`src/rtl/pipe_stall_ctrl.sv`:
```
// Stall/flush sequencer for the 5-stage RV32I pipeline: prioritises memory wait,
// multicycle execute, branch flush and load-use into one set of stage controls.
module pipe_stall_ctrl #(
  parameter int MEM_WAIT_MAX = 16
) (
  input  logic        CLK,
  input  logic        RSTn,
  input  logic        ID_EX_MemRead,
  input  logic [4:0]  ID_EX_RD,
  input  logic [4:0]  IF_ID_RS1,
  input  logic [4:0]  IF_ID_RS2,
  input  logic [6:0]  OP,
  input  logic        BrFlush,
  input  logic        ExBusy,
  input  logic        DMemReq,
  input  logic        DMemReady,
  output logic        PCWrite,
  output logic        IF_ID_Write,
  output logic        IF_ID_Flush,
  output logic        ID_EX_Write,
  output logic        ID_EX_CtrlSrc,
  output logic        EX_MEM_Write,
  output logic        EX_MEM_Valid,
  output logic        MEM_WB_Valid,
  output logic [1:0]  CtrlState,
  output logic        MemTimeout,
  output logic [15:0] StallCnt,
  output logic [15:0] FlushCnt
);
  localparam int CW = $clog2(MEM_WAIT_MAX + 1);

  typedef enum logic [1:0] {RUN = 2'd0, MEM_WAIT = 2'd1, EX_WAIT = 2'd2, HALT = 2'd3} state_t;

  typedef struct packed {
    logic pc, ifid_w, ifid_fl, idex_w, idex_src, exmem_w, exmem_v, memwb_v;
  } ctl_t;

  state_t          state, state_nxt;
  ctl_t            ctl;
  logic [CW-1:0]   wcnt;
  logic            use1, use2, lu, memstall, timeout;

  // Which source operands the ID instruction actually reads.
  always_comb begin
    use1 = 1'b0;
    use2 = 1'b0;
    case (OP)
      7'b1100011, 7'b0100011, 7'b0110011: begin use1 = 1'b1; use2 = 1'b1; end
      7'b1100111, 7'b0000011, 7'b0010011: use1 = 1'b1;
      default: ;
    endcase
  end

  assign lu = ID_EX_MemRead && (ID_EX_RD != 5'd0) &&
              ((use1 && ID_EX_RD == IF_ID_RS1) || (use2 && ID_EX_RD == IF_ID_RS2));
  assign memstall = DMemReq && !DMemReady;
  assign timeout  = (state != HALT) && memstall && (wcnt == CW'(MEM_WAIT_MAX - 1));

  always_comb begin
    ctl = '{pc: 1'b1, ifid_w: 1'b1, ifid_fl: 1'b0, idex_w: 1'b1, idex_src: 1'b1,
            exmem_w: 1'b1, exmem_v: 1'b1, memwb_v: 1'b1};
    if (!RSTn || state == HALT) begin
      ctl = '0;
    end else if (memstall) begin
      ctl.pc = 1'b0; ctl.ifid_w = 1'b0; ctl.idex_w = 1'b0; ctl.exmem_w = 1'b0;
      ctl.memwb_v = 1'b0;
    end else if (ExBusy) begin
      // EX keeps its op; downstream drains with a bubble behind it.
      ctl.pc = 1'b0; ctl.ifid_w = 1'b0; ctl.idex_w = 1'b0; ctl.exmem_v = 1'b0;
    end else if (BrFlush) begin
      ctl.ifid_fl = 1'b1; ctl.idex_src = 1'b0;
    end else if (lu) begin
      ctl.pc = 1'b0; ctl.ifid_w = 1'b0; ctl.idex_src = 1'b0;
    end
  end

  assign PCWrite       = ctl.pc;
  assign IF_ID_Write   = ctl.ifid_w;
  assign IF_ID_Flush   = ctl.ifid_fl;
  assign ID_EX_Write   = ctl.idex_w;
  assign ID_EX_CtrlSrc = ctl.idex_src;
  assign EX_MEM_Write  = ctl.exmem_w;
  assign EX_MEM_Valid  = ctl.exmem_v;
  assign MEM_WB_Valid  = ctl.memwb_v;
  assign CtrlState     = state;

  always_comb begin
    state_nxt = RUN;
    if (state == HALT || timeout) state_nxt = HALT;
    else if (memstall)            state_nxt = MEM_WAIT;
    else if (ExBusy)              state_nxt = EX_WAIT;
  end

  always_ff @(posedge CLK or negedge RSTn) begin
    if (!RSTn) begin
      state      <= RUN;
      wcnt       <= '0;
      MemTimeout <= 1'b0;
      StallCnt   <= '0;
      FlushCnt   <= '0;
    end else begin
      state <= state_nxt;
      if (!memstall)             wcnt <= '0;
      else if (state != HALT)    wcnt <= wcnt + 1'b1;
      if (timeout)               MemTimeout <= 1'b1;
      if (state != HALT && !ctl.pc && StallCnt != 16'hFFFF) StallCnt <= StallCnt + 1'b1;
      if (ctl.ifid_fl && FlushCnt != 16'hFFFF)              FlushCnt <= FlushCnt + 1'b1;
    end
  end
endmodule

```
`config.mk`:
```
export PLATFORM = asap7
export DESIGN_NAME = pipe_stall_ctrl
export DESIGN_NICKNAME = d
export VERILOG_FILES = /design/src/rtl/pipe_stall_ctrl.sv
export SDC_FILE = /design/constraint.sdc
export NUM_CORES = 1
export LEC_CHECK = 0
export BUFFER_PORTS_ARGS = -buffer_cell BUFx3_ASAP7_75t_R
export CORE_MARGIN = 2.5
export CORE_UTILIZATION = 40
export CORNER = WC
export DETAILED_ROUTE_END_ITERATION = 12
export GPL_TIMING_DRIVEN = 0
export PLACE_DENSITY_LB_ADDON = 0.05
export SETUP_SLACK_MARGIN = 50.0
export SLEW_MARGIN = 20
export SYNTH_ARGS = -nofsm -noshare
export SYNTH_HDL_FRONTEND = slang
export SYNTH_SLANG_ARGS = --single-unit
```
`constraint.sdc`:
```
# times in ps, capacitances in fF
create_clock -name CLK -period 1570 [get_ports CLK]
set_clock_uncertainty 5 [all_clocks]
set_input_delay 314 -clock CLK [delete_from_list [all_inputs] [get_ports CLK]]
set_output_delay 314 -clock CLK [all_outputs]
set_load 5 [all_outputs]
```
==> results.json, run 1 <==
{
  "status": "complete, no violations",
  "grt_pass1_wl_microns": 1240,
  "layout.nets": 386,
  "p_int_w": 0.0000545,
  "die_w_microns": 14.3,
  "hpwl_microns": 658,
  "routed-wl-m4_microns": 152,
  "p_sw_w": 0.0000374,
  "rsz0062_at_grt": "no",
  "ys_seq_area_share_pct": 44.1,
  "rows": 33,
  "grt_overflow": 0,
  "viasPerCell": 5.86,
  "final_common_cell": "BUFx3",
  "setup_viol": 0,
  "cts_buffers": 5,
  "dr.pass1.iters": 3,
  "placed_area_sq_um": 44.2,
  "syn_inst": 240,
  "vias": 2484,
  "clk_pin_slew_ps": 51,
  "die_area_sq_um": 204,
  "irDropWorstVdd_uv": 676,
  "post-route-period-util_pct": 66.7,
  "p_clk_share_pct": 13.5,
  "max-cap-violations": 0,
  "critPathMaxFanout": 45,
  "maxUsedRoutingLayer": "M5",
  "cts_resized": 0,
  "power.density_nw_per_um2": 2050,
  "leakage_nw": 476,
  "syn_avg_cell_area_sq_um": 0.143,
  "ctsHoldBuffers": 0,
  "place.gp.congestion": 0.532,
  "ant_nets": 0,
  "grt_max_degree": 46,
  "avgRoutedWirePerCell_microns": 1.87,
  "final_core_util_pct": 54.6,
  "crit_required_ps": 1251,
  "final_cell_mix": "72 x BUFx3, 49 x INVx1, 40 x DFFASRHQNx1, 40 x TIEHIx1, 25 x XNOR2x2",
  "htree_levels": 2,
  "port_buffers": 71,
  "grt_pass1_vias": 2403,
  "fmaxAchievable_mhz": 954,
  "drive_above_1_share_pct": 37.7,
  "num_antenna_cells": 0,
  "die_y_microns": 14.3,
  "clock-root-buffer": "BUFx2",
  "postCtsSetupBuffers": 0,
  "core_area_sq_um": 82.3,
  "drc_errors": 0,
  "wl_m2_microns": 266,
  "clock_path_buffers": 2,
  "track_usage_pct": 4.69,
  "area_growth_pct": 30.6,
  "combPwrFrac_pct": 48.6,
  "timing.slew.headroom_pct": 35.2,
  "synthArstFlopShare_pct": 100,
  "setup_tns_ps": 0,
  "seq_power_share_pct": 38.0,
  "synthesis.yosys.warnings": 1,
  "worstPathArrival_ps": 729,
  "cts.sinks": 40,
  "ys.flop_type": "DFFASRHQNx1",
  "hold_viol": 0,
  "synth_cell_type_count": 30,
  "num_io_pins": 72,
  "fin_ws_ps": 522,
  "final_area_sq_um": 44.9,
  "crit_path_start_kind": "primary input",
  "clk_latency_ps": 79,
  "post-place-ws_ps": 521,
  "worstSetupEndpointType": "output port",
  "min_path_type": "reg -> reg",
  "finalWirelength_microns": 791,
  "hold_depth": 1,
  "ys_ff_latch": 40,
  "start_util_pct": 41.8,
  "tightest_slew_ps": 207,
  "drt_iter0_markers": 37,
  "fin_crit_ps": 1048,
  "slew_viol_final": 0,
  "syn_area_sq_um": 34.4,
  "path_class": "in -> out",
  "switching_share_pct": 40.5,
  "power_w": 0.0000923,
  "r2r_cells": 7,
  "cts_tree": "built",
  "wl_m3_microns": 337,
  "fill_cells": 491
}
[critical path, stage by stage]
cell,delay (ps)
BUFx3,94
INVx1,33
OR3x1,63
AO21x1,56
BUFx2,60
INVx2,28
BUFx2,32
BUFx3,33
[registers in the layout, summed over array words and instances, names as in the netlist]
name,flops
StallCnt,16
MemTimeout,1
wcnt,5
FlushCnt,16
CtrlState,2
[power by group through the flow]
stage	sequential [W]	clock, W	combinational [W]
floorplan	0.0000348	0	0.0000319
global placement	0.0000357	0	0.0000454
detailed placement	0.0000358	0	0.0000454
CTS	0.0000351	0.0000128	0.0000456
global route	0.0000358	0.0000136	0.0000472
finish	0.0000350	0.0000124	0.0000448
[cells by family after synthesis]
group	count (synthesis)	synth area share, %
AOI/OAI and AO/OA	20	6.49
xor gates and xnor gates	34	16.2
buffers and inverters	58	8.35
DFF	40	44.1
other	1	0.127
and+or+nand+nor	87	24.7
[cells in the mapped netlist, types with 2 or more instances]
master       number  area, sq um
OR4x1            12         1.22
OAI21x1           7        0.816
OR3x2             4        0.408
AND5x1            3        0.350
OR2x2             3        0.262
INVx1            49         2.14
NAND2x1           6        0.525
OR5x1             4        0.467
BUFx2             6        0.437
NOR2x1            5        0.437
AOI21x1           2        0.233
OA21x2            2        0.204
AND2x2           10        0.875
XNOR2x1           9         1.57
AND4x1           12         1.22
AND3x1           14         1.22
AO21x1            5        0.437
XNOR2x2          25         4.01
DFFASRHQNx1      40         15.2
OR3x1            12         1.05
[through the flow]
step	instances	hold WS, ps
after floorplan	279	72.6
after global placement	416	76.1
after detailed placement	416	77.2
after CTS	424	76.6
after global routing	424	79.4
final	424	76.5
[cell type report]
type / instances / area, sq um / share of cell area (%)
buffer: 8 / 0.671 / 1.49
clock buffer: 8 / 0.685 / 1.53
inverter: 50 / 2.20 / 4.90
multi-input combinational: 141 / 16.3 / 36.3
sequential: 40 / 15.2 / 33.8
tap: 66 / 1.92 / 4.28
tie: 40 / 1.75 / 3.89
timing repair buffer: 71 / 6.21 / 13.8
[metal layers]
| metal | global-route usage [%] | vias up |
|---|---|---|
| M6 | 0 | 0 |
| M7 | 0 | - |
| M1 | - | 971 |
| M4 | 4.95 | 35 |
| M2 | 8.32 | 1330 |
| M5 | 1.56 | 0 |
| M3 | 8.44 | 148 |
[path summary, 6_finish.rpt]
check / slack (ps) / endpoint / from
max in group asynchronous: 1249 / StallCnt[7]$_DFFE_PN0P_ / RSTn
min reg2reg: 77 / MemTimeout$_DFFE_PN0P_ / MemTimeout$_DFFE_PN0P_
max reg2reg: 1005 / FlushCnt[11]$_DFFE_PN0P_ / FlushCnt[1]$_DFFE_PN0P_
min: 77 / MemTimeout$_DFFE_PN0P_ / MemTimeout$_DFFE_PN0P_
max: 522 / PCWrite / RSTn
min in group asynchronous: 251 / FlushCnt[4]$_DFFE_PN0P_ / RSTn
Power figures use the tool's default switching activity.
==> run 2: changes to the inputs <==
--- a/config.mk
+++ b/config.mk
@@ -5,6 +5,7 @@
 export SDC_FILE = /design/constraint.sdc
 export NUM_CORES = 1
 export LEC_CHECK = 0
+export ABC_AREA = 1
 export BUFFER_PORTS_ARGS = -buffer_cell BUFx3_ASAP7_75t_R
 export CORE_MARGIN = 2.5
 export CORE_UTILIZATION = 40
==> constraint.sdc (replaced) <==
# times in ps, capacitances in fF
create_clock -name CLK -period 1060 [get_ports CLK]
set_clock_uncertainty 5 [all_clocks]
set_input_delay 212 -clock CLK [delete_from_list [all_inputs] [get_ports CLK]]
set_output_delay 212 -clock CLK [all_outputs]
set_load 5 [all_outputs]
==> run 2 against run 1 <==
Effect of this change: clock power rose by 50%; cell area rose by 25%; register-to-register slack got worse by 450 ps; worst hold slack got worse by 1.1 ps; total power fell by 49%; global-route usage barely moved; final cell count rose by 25%; first-iteration DRC count rose by 73%; critical path depth did not move; routed wire length rose by 16%; critical endpoint unchanged.
==> results.json, run 2 <==
{
  "status": "complete, no violations",
  "power_w": 0.0000474,
  "r2r_cells": 9,
  "path_class": "in -> out",
  "clk_pin_slew_ps": 57,
  "place.gp.congestion": 0.515,
  "timing.slew.headroom_pct": 33.0,
  "fmaxAchievable_mhz": 1180,
  "avgRoutedWirePerCell_microns": 1.74,
  "rows": 38,
  "num_io_pins": 72,
  "leakage_nw": 682,
  "timing.rr.start": "StallCnt[0]$_DFFE_PN0P_",
  "dr.pass1.iters": 3,
  "drive_above_1_share_pct": 32.7,
  "die_area_sq_um": 245,
  "htree_levels": 2,
  "grt_max_degree": 44,
  "track_usage_pct": 4.69,
  "rsz0062_at_grt": "no",
  "drc_errors": 0,
  "cts_buffers": 5,
  "postCtsSetupBuffers": 0,
  "synth_cell_type_count": 36,
  "core_area_sq_um": 109,
  "critPathBufInv": 5,
  "hold_viol": 0,
  "syn_inst": 337,
  "cts_tree": "built",
  "wl_m2_microns": 351,
  "min_to": "StallCnt[15]$_DFFE_PN0P_",
  "critPathMaxFanout": 43,
  "crit_required_ps": 843,
  "setup_viol": 0,
  "irDropWorstVdd_uv": 479,
  "hold_ws_ps": 75.4,
  "crit_path_start_kind": "primary input",
  "top_regs": "FlushCnt: 16 flops, StallCnt: 16 flops, wcnt: 5 flops",
  "syn_area_sq_um": 45.5,
  "ys_top_cells_by_area": "DFFASRHQNx1 33%, OAI21x1 13%, NAND2x1 7.5%, XOR2x2 7.0%, INVx1 5.8%",
  "yosysMostFrequentCell": "INVx1",
  "cts.sinks": 40,
  "drt_iter0_markers": 64,
  "slew_viol_final": 0,
  "die_w_microns": 15.7,
  "final_common_cell": "BUFx3",
  "rrSetupSlack_ps": 553,
  "path_cells": "BUFx3 > AND2x4 > AND2x4 > INVx1 > AOI21x1 > BUFx6f > BUFx2 > BUFx3",
  "finalWirelength_microns": 921,
  "grt_overflow": 0,
  "synthesis.yosys.warnings": 1,
  "ctsHoldBuffers": 0,
  "ys_ff_latch": 40,
  "ys.flop_type": "DFFASRHQNx1",
  "port_buffers": 69,
  "grt_pass1_wl_microns": 1490,
  "fin_crit_ps": 846,
  "viasPerCell": 5.68,
  "cpLargestDelayFamily": "buffers and inverters",
  "synthArstFlopShare_pct": 100,
  "max-cap-violations": 0,
  "worstSetupEndpointType": "output port",
  "routed-wl-m4_microns": 112,
  "num_antenna_cells": 0,
  "fin_ws_ps": 214,
  "netlist.area_leader.share_pct": 33.3,
  "fill_cells": 629,
  "grt_pass1_vias": 2904,
  "cts_resized": 0,
  "max_stage_delay_ps": 90,
  "maxUsedRoutingLayer": "M5",
  "min_path_type": "reg -> reg",
  "yosys.area.top_type": "DFFASRHQNx1",
  "post-place-ws_ps": 214,
  "hpwl_microns": 765,
  "syn_avg_cell_area_sq_um": 0.135,
  "slowest_stage": "BUFx3",
  "post-route-period-util_pct": 79.8,
  "hold_depth": 1,
  "tightest_slew_ps": 214,
  "layout.nets": 481,
  "die_y_microns": 15.7,
  "clk_latency_ps": 81,
  "ys_seq_area_share_pct": 33.3,
  "wl_m3_microns": 426,
  "start_util_pct": 41.9,
  "worstPathArrival_ps": 629,
  "synth_common_cells": "60 x INVx1, 51 x OAI21x1, 40 x DFFASRHQNx1",
  "clock-root-buffer": "BUFx2",
  "power.density_nw_per_um2": 844,
  "hp-start": "StallCnt[15]$_DFFE_PN0P_",
  "final_cell_mix": "71 x BUFx3, 60 x INVx1, 51 x OAI21x1",
  "clock_path_buffers": 2,
  "ant_nets": 0,
  "area_growth_pct": 23.3,
  "timing.rr.end": "StallCnt[13]$_DFFE_PN0P_",
  "vias": 2997,
  "setup_tns_ps": 0
}
-- run 2: cell count changes in the layout (fill, tap and decap cells not counted), moves of 8 or more --
cell     change
AND4x1      -12
AOI21x1     +11
INVx1       +11
INVx2        +9
NAND2x1     +33
NOR2x1      +20
OAI21x1     +44
OR3x1       -10
OR4x1       -11
XNOR2x1      -8
XNOR2x2     -20
XOR2x2      +20
-- run 2: where the power goes --
| part | leakage [nW] | internal (W) | switching [W] | total (W) |
|---|---|---|---|---|
| Sequential | 78.0 | 0.0000200 | 0 | 0.0000201 |
| Clock | 9.90 | 0.00000759 | 0.0000111 | 0.0000186 |
| Combinational | 594 | 0.00000329 | 0.00000478 | 0.00000866 |
| Total | 682 | 0.0000309 | 0.0000158 | 0.0000474 |
-- run 2: cell families (layout without fill, tap and decap cells) --
| group | after synthesis | in the layout | share of synthesized area, % |
|---|---|---|---|
| DFF | 40 | 40 | 33.3 |
| xor gates and xnor gates | 26 | 26 | 9.20 |
| and+or+nand+nor | 112 | 112 | 27.5 |
| other | 1 | 40 | 0.0961 |
| buffers and inverters | 81 | 157 | 9.96 |
| AOI/OAI and AO/OA | 77 | 77 | 20.0 |
-- run 2: how the worst max path moves through the flow --
stage                start      end  slack [ps]  cells past startpoint
2_1_floorplan  ID_EX_RD[4]  PCWrite         313                      9
6_report              RSTn  PCWrite         214                      8
3_3_place_gp          RSTn  PCWrite         219                      8
4_1_cts               RSTn  PCWrite         213                      8
3_5_place_dp          RSTn  PCWrite         214                      8
5_1_grt               RSTn  PCWrite         187                      8
-- run 2: layer usage --
| layer | up-vias | global-route usage [%] |
|---|---|---|
| M7 | - | 0 |
| M6 | 0 | 0 |
| M5 | 0 | 1.28 |
| M4 | 39 | 3.34 |
| M3 | 109 | 8.75 |
| M2 | 1623 | 9.64 |
| M1 | 1226 | - |
-- run 2: through the flow --
stage | cells | cell area, sq um | utilization (%)
2_1_floorplan | 376 | 47.2 | -
3_3_place_gp | 521 | 55.5 | 51.1
3_5_place_dp | 521 | 55.5 | 51.1
4_1_cts | 528 | 56.1 | 51.7
5_1_grt | 528 | 56.1 | 51.7
6_report | 528 | 56.1 | 51.7
-- run 2: final cells by class --
| type | instances | area (sq um) | area share [%] |
|---|---|---|---|
| timing repair buffer | 69 | 6.04 | 10.8 |
| buffer | 9 | 1.15 | 2.05 |
| tap | 76 | 2.22 | 3.95 |
| multi-input combinational | 215 | 25.8 | 45.9 |
| tie | 40 | 1.75 | 3.12 |
| clock buffer | 7 | 0.642 | 1.14 |
| sequential | 40 | 15.2 | 27.0 |
| inverter | 72 | 3.38 | 6.03 |
